<file path="src/rtl/bubble_page_loader_if.sv">
// Byte-source handshake, bubble outbuffer write port and load status for the
// bubble page loader.
interface bubble_page_loader_if;
    logic        START;
    logic [2:0]  ACCTYPE;
    logic [7:0]  BYTEDATA;
    logic        BYTEVALID;
    logic        BYTEREADY;
    logic        nOUTBUFWCLKEN;
    logic [14:0] OUTBUFWADDR;
    logic        OUTBUFWDATA;
    logic        BUSY;
    logic        DONE;

    // Requester / byte source / buffer side
    modport master (
        output START, ACCTYPE, BYTEDATA, BYTEVALID,
        input  BYTEREADY, nOUTBUFWCLKEN, OUTBUFWADDR, OUTBUFWDATA, BUSY, DONE
    );

    // Loader side
    modport slave (
        input  START, ACCTYPE, BYTEDATA, BYTEVALID,
        output BYTEREADY, nOUTBUFWCLKEN, OUTBUFWADDR, OUTBUFWDATA, BUSY, DONE
    );
endinterface

</file>
<file path="src/rtl/bubble_page_loader.sv">
// Bubble page loader: pulls bytes from a ready/valid source and serialises
// them LSB first into the bubble outbuffer, one bit per cycle, with an
// incrementing {position, channel} address. USER pages get six leading zero
// bits. All outputs are registered.
module bubble_page_loader #(
    parameter int BOOTBYTES = 480,
    parameter int PAGEBYTES = 146
) (
    input  logic                  MCLK,
    input  logic                  RESET,
    bubble_page_loader_if.slave   bus
);
    localparam int MAXBYTES = (BOOTBYTES > PAGEBYTES) ? BOOTBYTES : PAGEBYTES;
    localparam int CNT_W    = $clog2(MAXBYTES + 1);

    localparam logic [2:0]  ACC_BOOT  = 3'b110;
    localparam logic [2:0]  ACC_USER  = 3'b111;
    localparam logic [14:0] BOOT_BASE = 15'd4106;   // position 2053, ch0
    localparam logic [14:0] USER_BASE = 15'd14336;  // position 7168, ch0

    typedef enum logic [2:0] {
        IDLE,
        PREFILL,
        FETCH,
        SHIFT,
        FINISH
    } state_t;

    state_t             state;
    logic [CNT_W-1:0]   byte_cnt;
    logic [2:0]         bit_cnt;    // bit index in SHIFT, zero-write index in PREFILL
    logic [7:0]         shreg;
    logic               ready_r;
    logic               wen_n_r;
    logic [14:0]        addr_r;
    logic               data_r;
    logic               busy_r;
    logic               done_r;

    assign bus.BYTEREADY     = ready_r;
    assign bus.nOUTBUFWCLKEN = wen_n_r;
    assign bus.OUTBUFWADDR   = addr_r;
    assign bus.OUTBUFWDATA   = data_r;
    assign bus.BUSY          = busy_r;
    assign bus.DONE          = done_r;

    // Load sequencer; outputs are registered so each write cycle's strobe,
    // address and data change together on the clock edge.
    always_ff @(posedge MCLK) begin
        if (RESET) begin
            state    <= IDLE;
            byte_cnt <= '0;
            bit_cnt  <= '0;
            shreg    <= '0;
            ready_r  <= 1'b0;
            wen_n_r  <= 1'b1;
            addr_r   <= '0;
            data_r   <= 1'b0;
            busy_r   <= 1'b0;
            done_r   <= 1'b0;
        end else begin
            done_r <= 1'b0;
            // Every completed write advances the address; this never runs
            // past the last write because the strobe stops there.
            if (!wen_n_r) begin
                addr_r <= addr_r + 15'd1;
            end

            case (state)
                IDLE: begin
                    if (bus.START && bus.ACCTYPE == ACC_BOOT) begin
                        state    <= FETCH;
                        addr_r   <= BOOT_BASE;
                        byte_cnt <= CNT_W'(BOOTBYTES);
                        busy_r   <= 1'b1;
                        ready_r  <= 1'b1;
                    end else if (bus.START && bus.ACCTYPE == ACC_USER) begin
                        state    <= PREFILL;
                        addr_r   <= USER_BASE;
                        byte_cnt <= CNT_W'(PAGEBYTES);
                        busy_r   <= 1'b1;
                        bit_cnt  <= '0;
                        wen_n_r  <= 1'b0;
                        data_r   <= 1'b0;
                    end
                end

                PREFILL: begin
                    if (bit_cnt == 3'd5) begin
                        state   <= FETCH;
                        bit_cnt <= '0;
                        wen_n_r <= 1'b1;
                        ready_r <= 1'b1;
                    end else begin
                        bit_cnt <= bit_cnt + 3'd1;
                    end
                end

                FETCH: begin
                    if (bus.BYTEVALID) begin
                        state   <= SHIFT;
                        shreg   <= bus.BYTEDATA;
                        data_r  <= bus.BYTEDATA[0];
                        bit_cnt <= '0;
                        wen_n_r <= 1'b0;
                        ready_r <= 1'b0;
                    end
                end

                SHIFT: begin
                    if (bit_cnt == 3'd7) begin
                        byte_cnt <= byte_cnt - CNT_W'(1);
                        bit_cnt  <= '0;
                        wen_n_r  <= 1'b1;
                        if (byte_cnt == CNT_W'(1)) begin
                            state  <= FINISH;
                            done_r <= 1'b1;
                        end else begin
                            state   <= FETCH;
                            ready_r <= 1'b1;
                        end
                    end else begin
                        bit_cnt <= bit_cnt + 3'd1;
                        shreg   <= shreg >> 1;
                        data_r  <= shreg[1];
                    end
                end

                FINISH: begin
                    state  <= IDLE;
                    busy_r <= 1'b0;
                end

                default: begin
                    state   <= IDLE;
                    ready_r <= 1'b0;
                    wen_n_r <= 1'b1;
                    busy_r  <= 1'b0;
                end
            endcase
        end
    end
endmodule
</file>
<file path="src/flat_wrapper.sv">
// flat-port wrapper written by rule: the top's interface ports become plain ports
module bubble_page_loader_flat 
#(
    parameter int BOOTBYTES = 480,
    parameter int PAGEBYTES = 146
)
  (MCLK, RESET, bus_START, bus_ACCTYPE, bus_BYTEDATA, bus_BYTEVALID, bus_BYTEREADY, bus_nOUTBUFWCLKEN, bus_OUTBUFWADDR, bus_OUTBUFWDATA, bus_BUSY, bus_DONE);
  bubble_page_loader_if bus_i ();
  input  logic MCLK;
  input  logic RESET;
  input wire logic [$bits(bus_i.START)-1:0] bus_START;
  input wire logic [$bits(bus_i.ACCTYPE)-1:0] bus_ACCTYPE;
  input wire logic [$bits(bus_i.BYTEDATA)-1:0] bus_BYTEDATA;
  input wire logic [$bits(bus_i.BYTEVALID)-1:0] bus_BYTEVALID;
  output wire logic [$bits(bus_i.BYTEREADY)-1:0] bus_BYTEREADY;
  output wire logic [$bits(bus_i.nOUTBUFWCLKEN)-1:0] bus_nOUTBUFWCLKEN;
  output wire logic [$bits(bus_i.OUTBUFWADDR)-1:0] bus_OUTBUFWADDR;
  output wire logic [$bits(bus_i.OUTBUFWDATA)-1:0] bus_OUTBUFWDATA;
  output wire logic [$bits(bus_i.BUSY)-1:0] bus_BUSY;
  output wire logic [$bits(bus_i.DONE)-1:0] bus_DONE;
  assign bus_i.START = bus_START;
  assign bus_i.ACCTYPE = bus_ACCTYPE;
  assign bus_i.BYTEDATA = bus_BYTEDATA;
  assign bus_i.BYTEVALID = bus_BYTEVALID;
  assign bus_BYTEREADY = bus_i.BYTEREADY;
  assign bus_nOUTBUFWCLKEN = bus_i.nOUTBUFWCLKEN;
  assign bus_OUTBUFWADDR = bus_i.OUTBUFWADDR;
  assign bus_OUTBUFWDATA = bus_i.OUTBUFWDATA;
  assign bus_BUSY = bus_i.BUSY;
  assign bus_DONE = bus_i.DONE;
  bubble_page_loader #(.BOOTBYTES(BOOTBYTES), .PAGEBYTES(PAGEBYTES)) u_core (.MCLK(MCLK), .RESET(RESET), .bus(bus_i));
endmodule
</file>
<file path="config.mk">
export PLATFORM = asap7
export DESIGN_NAME = bubble_page_loader_flat
export DESIGN_NICKNAME = d
export VERILOG_FILES = /design/src/rtl/bubble_page_loader_if.sv /design/src/rtl/bubble_page_loader.sv /design/src/flat_wrapper.sv
export SDC_FILE = /design/constraint.sdc
export NUM_CORES = 1
export LEC_CHECK = 0
export ABC_AREA = 1
export BUFFER_PORTS_ARGS = -buffer_cell BUFx4_ASAP7_75t_R
export CAP_MARGIN = 20
export CORE_UTILIZATION = 60
export CORNER = BC
export CTS_BUF_LIST = BUFx2_ASAP7_75t_R
export CTS_CLUSTER_DIAMETER = 8
export DETAILED_ROUTE_END_ITERATION = 8
export HOLD_SLACK_MARGIN = 6.0
export PLACE_DENSITY = 0.88
export SETUP_SLACK_MARGIN = 20.0
export SLEW_MARGIN = 25
export SYNTH_ARGS = -nofsm -noshare
export SYNTH_HDL_FRONTEND = slang
export SYNTH_SLANG_ARGS = --single-unit
</file>
<file path="constraint.sdc">
# times in ps, capacitances in fF
create_clock -name MCLK -period 210 [get_ports MCLK]
set_input_delay 10.5 -clock MCLK [delete_from_list [all_inputs] [get_ports MCLK]]
set_output_delay 10.5 -clock MCLK [all_outputs]
set_load 5 [all_outputs]
</file>
# Yosys cells after proc, flatten, opt, wreduce, memory -nomap -nowiden
# Cells that the tools add are included.
[totals] ff_bits=43 input_bits=15 output_inout_bits=20 word_cells=93
[op_classes] add_sub_neg=3 n_eq_ne=18 n_mux=41 bitwise_logic=4 reduce_logical=17
[ops] op="$mux 15" n=4
[ops] op="$mux 3" n=11
[ops] op="$mux 9" n=3
[ops] op="$pmux 3 s4" n=2
[ops] op="$pmux 9 s2" n=1
[ops] op="$mux 8" n=2
[ops] op="$pmux 8 s2" n=1
[ops] op="$add 15x1->15 const B" n=1
[ops] op="$eq 3x3->1 const B" n=5
[ops] op="$mux 1" n=13
[ops] op="$reduce_and 6->1" n=2
[ops] op="$pmux 1 s5" n=2
[ops] op="$eq 9x1->1 const B" n=1
[ops] op="$sub 9x1->9 const B" n=1
[ops] op="$ne 2x1->1 const B" n=4
[ops] op="$ne 2x2->1 const B" n=4
[ops] op="$reduce_and 4->1" n=2
[ops] op="$eq 3x2->1 const B" n=2
[ops] op="$reduce_and 3->1" n=2
[ops] op="$reduce_or 3->1" n=2
[ops] op="$reduce_and 5->1" n=1
[ops] op="$not 1->1" n=4
[ops] op="$reduce_bool 2->1" n=2
[ops] op="$reduce_bool 4->1" n=1
[ops] op="9 further kinds" n=10

# Logic depth before layout (Yosys ltp)
# Gate-level depths: netlist of run 1.
[logic_depth] ltp_word=5 depth_mapped=9

# Worst setup path before layout of run 1
# OpenSTA, ideal clock, no wires.
[synth_timing] kind="flip-flop to flip-flop" from="register u_core.state[2]" to="register u_core.byte_cnt[0]" arrival_time_ps=175.3 required_ps=194.6 setup_slack_ps=19.3 path_stages_with_launch=7 synth_period_minus_slack_ps=190.7 cell_sequence="DFFHQNx1 -> AND3x4 -> NAND2x1 -> NAND2x2 -> NOR2x2 -> XOR2x1 -> NOR2x2"
[synth_via] elab_chain_cells=3
[synth_lines] item="from (decl)" line="bubble_page_loader.sv:29" rtl="state_t state;"
[synth_lines] item="from (signal assigned)" line="bubble_page_loader.sv:51" rtl="state <= IDLE;"
[synth_lines] item="from (signal assigned)" line="bubble_page_loader.sv:72" rtl="state <= FETCH;"
[synth_lines] item="from (signal assigned)" line="bubble_page_loader.sv:78" rtl="state <= PREFILL;"
[synth_lines] item="$eq 3x2->1 / $logic_not 3->1 (equally long branches)" line="bubble_page_loader.sv:69" rtl="case (state)"
[synth_lines] item="$ne 2x1->1 (no line), or another cell as far along"
[synth_lines] item="$reduce_and 3->1 (no line)"
[synth_lines] item="to (signal assigned)" line="bubble_page_loader.sv:74" rtl="byte_cnt <= CNT_W'(BOOTBYTES);"
[synth_lines] item="to (signal assigned)" line="bubble_page_loader.sv:80" rtl="byte_cnt <= CNT_W'(PAGEBYTES);"
[synth_lines] item="to (signal assigned)" line="bubble_page_loader.sv:112" rtl="byte_cnt <= byte_cnt - CNT_W'(1);"
[synth_lines] item="to (decl)" line="bubble_page_loader.sv:30" rtl="logic [CNT_W-1:0] byte_cnt;"
# Several ways; a longest one is shown, not always the timed one.
# A chain may end at the register's enable or synchronous reset.

# Worst setup path in the final report of run 1
[layout_timing] from="register u_core.state[2]" to="register u_core.byte_cnt[1]"
# Same word-level chain as after synthesis.

==> results of run 1 <==
state kept, by name, indices dropped and copies added (netlist names):
name and count:
u_core.bit_cnt 3, u_core.bus.BUSY 1, u_core.bus.BYTEREADY 1, u_core.bus.DONE 1, u_core.bus.OUTBUFWADDR 15, u_core.bus.OUTBUFWDATA 1, u_core.bus.nOUTBUFWCLKEN 1, u_core.byte_cnt 9
u_core.shreg 7, u_core.state 3
metal layers:
metal	up-vias	part of all wire (%)
M5	0	2.7
M7	-	0
M1	1133	-
M2	1482	37
M4	22	8.4
M3	119	52
M6	0	0
cell usage after synthesis, types with 2 or more instances:
| cell type | number | share of area, % |
|---|---|---|
| AND2x2 | 6 | 1.4 |
| NAND2x1 | 64 | 15 |
| AOI21x1 | 29 | 8.8 |
| AO21x1 | 16 | 3.6 |
| NOR2x2 | 4 | 1.5 |
| BUFx3 | 2 | 0.45 |
| OAI21x1 | 15 | 4.5 |
| BUFx2 | 4 | 0.76 |
| BUFx6f | 3 | 1.1 |
| OA21x2 | 12 | 3.2 |
| NOR2x1 | 32 | 7.3 |
| AND3x1 | 15 | 3.4 |
| AND4x1 | 2 | 0.53 |
| INVx2 | 3 | 0.45 |
| XOR2x2 | 7 | 2.9 |
| OR2x2 | 3 | 0.68 |
| NAND3x1 | 9 | 3.7 |
| INVx1 | 38 | 4.3 |
| OR4x1 | 2 | 0.53 |
| DFFHQNx1 | 42 | 32 |
| NAND2x2 | 4 | 1.5 |
per-stage QoR:
step / setup slack [ps] / hold WS (ps) / util (%)
5_1_grt: 19.54 / 6.416 / 73.25
4_1_cts: 21.64 / 7.568 / 72.62
2_1_floorplan: 22.84 / 16.21 / -
6_report: 23.35 / 8.732 / 73.25
3_3_place_gp: 16.43 / 33.84 / 70.18
3_5_place_dp: 15.37 / 33.91 / 70.18
worst paths after layout:
path	start	endpoint	slack [ps]	cells after the start
worst max-delay path	u_core.state[2]$_SDFFE_PP0P_	u_core.byte_cnt[1]$_SDFFE_PP0P_	23	6
worst min-delay path	bus_BYTEDATA[0]	u_core.bus.OUTBUFWDATA$_SDFFE_PP0P_	9	5
worst max register to register	u_core.state[2]$_SDFFE_PP0P_	u_core.byte_cnt[1]$_SDFFE_PP0P_	23	6
worst min register to register	u_core.bus.OUTBUFWADDR[10]$_SDFF_PP0_	u_core.bus.OUTBUFWADDR[10]$_SDFF_PP0_	42	1
report_power, final:
group | switching, mW | leakage (nW) | internal [mW] | total [mW]
Combinational | 0.379 | 23.0 | 0.245 | 0.624
Clock | 0.104 | 0.348 | 0.0390 | 0.143
Sequential | 0.0454 | 6.95 | 0.383 | 0.428
critical path: stages (launching register included):
cell	delay, ps
DFFHQNx2	58
NAND2x2	18
NOR2x2	15
NOR2x2	24
NOR2x2	25
OR2x2	24
AOI21x1	8
layout make-up:
class / count / area [sq um] / share of cell area [%]
clock buffer: 5 / 0.3645 / 0.7952
clock inverter: 3 / 0.2041 / 0.4453
inverter: 43 / 2.012 / 4.389
multi-input combinational: 227 / 23.75 / 51.81
sequential: 42 / 12.28 / 26.78
tap: 58 / 1.691 / 3.690
timing repair buffer: 58 / 5.540 / 12.09
layout by cell type, fill, tap and decap left out:
master | Yosys | final
OR2x2 | 3 | 3
AND4x1 | 2 | 2
AO21x1 | 16 | 16
XNOR2x2 | 1 | 1
BUFx2 | 4 | 13
OR4x1 | 2 | 2
BUFx4f | 0 | 1
DFFHQNx1 | 42 | 40
XOR2x1 | 1 | 1
BUFx6f | 3 | 1
AND2x2 | 6 | 6
NAND2x2 | 4 | 7
INVx3 | 1 | 2
XOR2x2 | 7 | 7
AND3x1 | 15 | 15
INVx4 | 1 | 2
OAI22x1 | 1 | 1
BUFx3 | 2 | 14
NAND3x1 | 9 | 9
AND3x4 | 1 | 1
AOI21x1 | 29 | 29
OAI21x1 | 15 | 15
OA21x2 | 12 | 12
NAND2x1 | 64 | 61
AO32x1 | 1 | 1
NOR2x2 | 4 | 4
DFFHQNx2 | 0 | 2
INVx1 | 38 | 38
NOR2x1 | 32 | 32
OR3x1 | 1 | 1
INVx2 | 3 | 4
NOR3x2 | 0 | 1
BUFx4 | 0 | 34
cell families (layout without fill, tap and decap cells):
kind of cell,after synthesis,count (layout),synth area share (%)
buf+inv,52,109,7.518
compound gates,74,74,20.78
xor+xnor,9,9,3.778
flops,42,42,31.73
simple gates,144,144,36.19
timing repair:
item,4_1_cts,5_1_grt
setup buffers,4,0
resized for setup,3,6
endpoints found under the setup margin,12,14
endpoints found under the hold margin,18,2
hold buffers,6,2
cloned,0,0
pin swaps,0,2
==> out/metrics.csv, run 1 <==
metric;value;unit
clk_pin_slew;29;ps
overflow;0;
core-area;62.58;sq um
grt_use_m4;2.694;%
viasPerCell;6.321;
num_vias;2756;
ioPinCount;35;
nFillCells;334;
tns;0;ps
layout.cells.non_filler;436;
yosys_warnings;1;
grt_usage;8.453;%
slew_headroom;84.55;%
critPathMaxFanout;8;
finalInstanceArea;45.84;sq um
dp_hpwl;509.4;microns
dieArea;100.4;sq um
grt-busiest-layer;M2;
status;complete, no violations;
grt_setup_unrepaired;false;
total_power;1.196;mW
synth_nets;336;
cp-end-kind;flip-flop;
p_per_area;26080;nW/um^2
p_leak;30.30;nW
period_share;88.88;%
row_count;29;
drv_slew;0;
fp.dieH;10.02;microns
syn_area_per_cell;0.1202;sq um
synth-main-ff-cell;DFFHQNx1;
gp_congestion;0.5267;
cp.arrival;215;ps
drc;0;
wl_m2;245;microns
cts-htree-levels;2;
grt_max_degree;14;
start_util;61.67;%
drive_gt1_share;30.42;%
syn_to_final_growth;18.78;%
io_buffers;34;
fmax;5357;MHz
hp-class;in2reg;
async_flop_share;0;%
ant_nets;0;
cap_violations;0;
wl_m4;56;microns
max-vdd-ir-drop;6.209;mV
tightest_slew;49.44;ps
setup_violations;0;
drt_iter0_drc;29;
crit_required;239;ps
crit_type;reg2reg;
cts_tree;done;
cts_inserted_buffers;5;
cts_root_buffer;BUFx2;
cts_sinks;42;
nets;392;
n_antenna_cell;0;
period_minus_slack;186.7;ps
synth_cell_types;30;
clock_skew;3.673;ps
finalHoldViolCount;0;
ys_seq_area_share;31.73;%
worstSkewPairLatency;40;ps
grt_first_pass_wirelength;1107;microns
synth_cells;321;
placed_area;43.92;sq um
yosys_register_bits;42;
wl_m3;342;microns
clockBufferDepth;2;
dp_cells;416;
first_global_vias;2597;
wl_per_cell;1.521;microns
gr-usage-m2;17.97;%
cp-start-kind;flip-flop;
m3_usage;17.91;%
die_x;10.02;microns
syn_area;38.59;sq um
drt-total-wl;663;microns
first_pass_iters;2;
Note: power is estimated with default switching activity, not from simulation.
==> run 2, diff against run 1 <==
CORE_ASPECT_RATIO = 0.8   (was not set)
==> run 2 against run 1 <==
Effect of this change: core utilization grew 0.55 points; sequential share of layout area is 0.19 points lower; clock skew is 0.96 ps higher; combinational power up 0.6%; critical path type unchanged; largest power group unchanged.
==> out/metrics.csv, run 2 (synthesis gave the netlist of run 1 again) <==
metric;value;unit
status;complete, no violations;
r2r_end;u_core.bus.OUTBUFWADDR[10]$_SDFF_PP0_;
cp-end-kind;flip-flop;
clockBufferDepth;2;
p_leak;31.03;nW
drc;0;
hp-class;in2reg;
tightest_slew;47.01;ps
io_buffers;34;
core-area;62.55;sq um
drt-total-wl;673;microns
grt_max_degree;14;
nFillCells;340;
cp-start-kind;flip-flop;
critPathMaxFanout;8;
r2r-start;u_core.state[0]$_SDFFE_PP0P_;
fmax;5390;MHz
worstSetupStartpoint;u_core.state[0]$_SDFFE_PP0P_;
wl_per_cell;1.537;microns
setup_violations;0;
grt_first_pass_wirelength;1114;microns
overflow;0;
finalHoldViolCount;0;
tns;0;ps
clock_skew;4.637;ps
die_x;10.97;microns
ioPinCount;35;
crit_required;242;ps
first_global_vias;2523;
cp.arrival;217;ps
regArea;12.28;sq um
period_share;88.35;%
total_power;1.210;mW
syn_to_final_growth;19.61;%
period_minus_slack;185.5;ps
cap_violations;0;
crit_type;reg2reg;
mostFrequentLayoutCell;NAND2x1;
num_vias;2796;
cts-htree-levels;2;
cts_root_buffer;BUFx2;
clk_pin_slew;29;ps
ant_nets;0;
n_antenna_cell;0;
dp_hpwl;509.3;microns
max-vdd-ir-drop;8.051;mV
viasPerCell;6.384;
largest_register_ffs;15;
r2r_cells;6;
drive_gt1_share;31.09;%
dieArea;100.6;sq um
rrSetupSlack;24;ps
p_per_area;26220;nW/um^2
cts_tree;done;
first_pass_iters;4;
worstSkewPairLatency;41;ps
grt_usage;8.278;%
slew_headroom;85.31;%
multiInputGateArea;23.50;sq um
nets;400;
gp_congestion;0.5132;
cts_sinks;42;
fp.dieH;9.173;microns
drv_slew;0;
row_count;26;
grt_setup_unrepaired;false;
crit_path_end;u_core.bus.OUTBUFWADDR[10]$_SDFF_PP0_;
start_util;61.70;%
cts_inserted_buffers;5;
final_cell_mix;NAND2x1, DFFHQNx1, INVx1;
drt_iter0_drc;30;
[run 2: cell type report]
| cell class | count | area share [%] |
|---|---|---|
| Multi-Input combinational cell | 227 | 50.92 |
| Timing Repair Buffer | 66 | 13.58 |
| Clock buffer | 6 | 0.9476 |
| Tap cell | 52 | 3.285 |
| Sequential cell | 42 | 26.60 |
| Inverter | 43 | 4.327 |
| Clock inverter | 2 | 0.3474 |
[run 2: how the worst min path moves through the flow]
stage | from | slack, ps | cells past startpoint | endpoint
finish | bus_BYTEDATA[6] | 9 | 5 | u_core.shreg[6]$_SDFFE_PP0P_
global route | bus_BYTEDATA[4] | 7 | 5 | u_core.shreg[4]$_SDFFE_PP0P_
floorplan | bus_BYTEDATA[7] | 16 | 2 | u_core.shreg[7]$_SDFFE_PP0P_
global placement | bus_BYTEDATA[7] | 34 | 3 | u_core.shreg[7]$_SDFFE_PP0P_
CTS | bus_BYTEDATA[0] | 6 | 5 | u_core.bus.OUTBUFWDATA$_SDFFE_PP0P_
detailed placement | bus_BYTEDATA[7] | 34 | 3 | u_core.shreg[7]$_SDFFE_PP0P_
[run 2: where the power goes]
| part | leakage (nW) | internal (mW) | switching [mW] |
|---|---|---|---|
| logic | 23.7 | 0.259 | 0.369 |
| registers | 6.95 | 0.383 | 0.0491 |
| clock network | 0.375 | 0.0445 | 0.106 |
[run 2: worst max-delay path: stages (launching register included)]
cell and delay, ps:
DFFHQNx2 61, AND3x4 33, NAND2x2 13, AND2x2 22, INVx3 15, AO21x1 20, AOI21x1 9
[run 2: through the flow]
step	utilization, %	instance area (sq um)	std cells	hold slack, ps	setup WS [ps]
after floorplan	-	38.61	321	16.21	22.84
after global placement	70.02	43.80	410	34.01	14.98
after detailed placement	70.02	43.80	410	34.44	14.02
after CTS	72.21	45.17	427	6.260	20.22
after global routing	73.80	46.16	438	6.891	19.85
final	73.80	46.16	438	8.743	24.47
[run 2: repair_timing]
item	CTS	global route
resized for setup	2	0
hold buffers	6	2
cloned	0	0
pin swaps	2	1
setup buffers	3	9
endpoints found under the hold margin	18	2
endpoints found under the setup margin	12	17
[run 2: routing by layer]
layer	wire [microns]	track usage, %
M7	0	0
M6	0	0
M5	17	2.026
M4	75	2.625
M3	319	15.72
M2	260	19.71
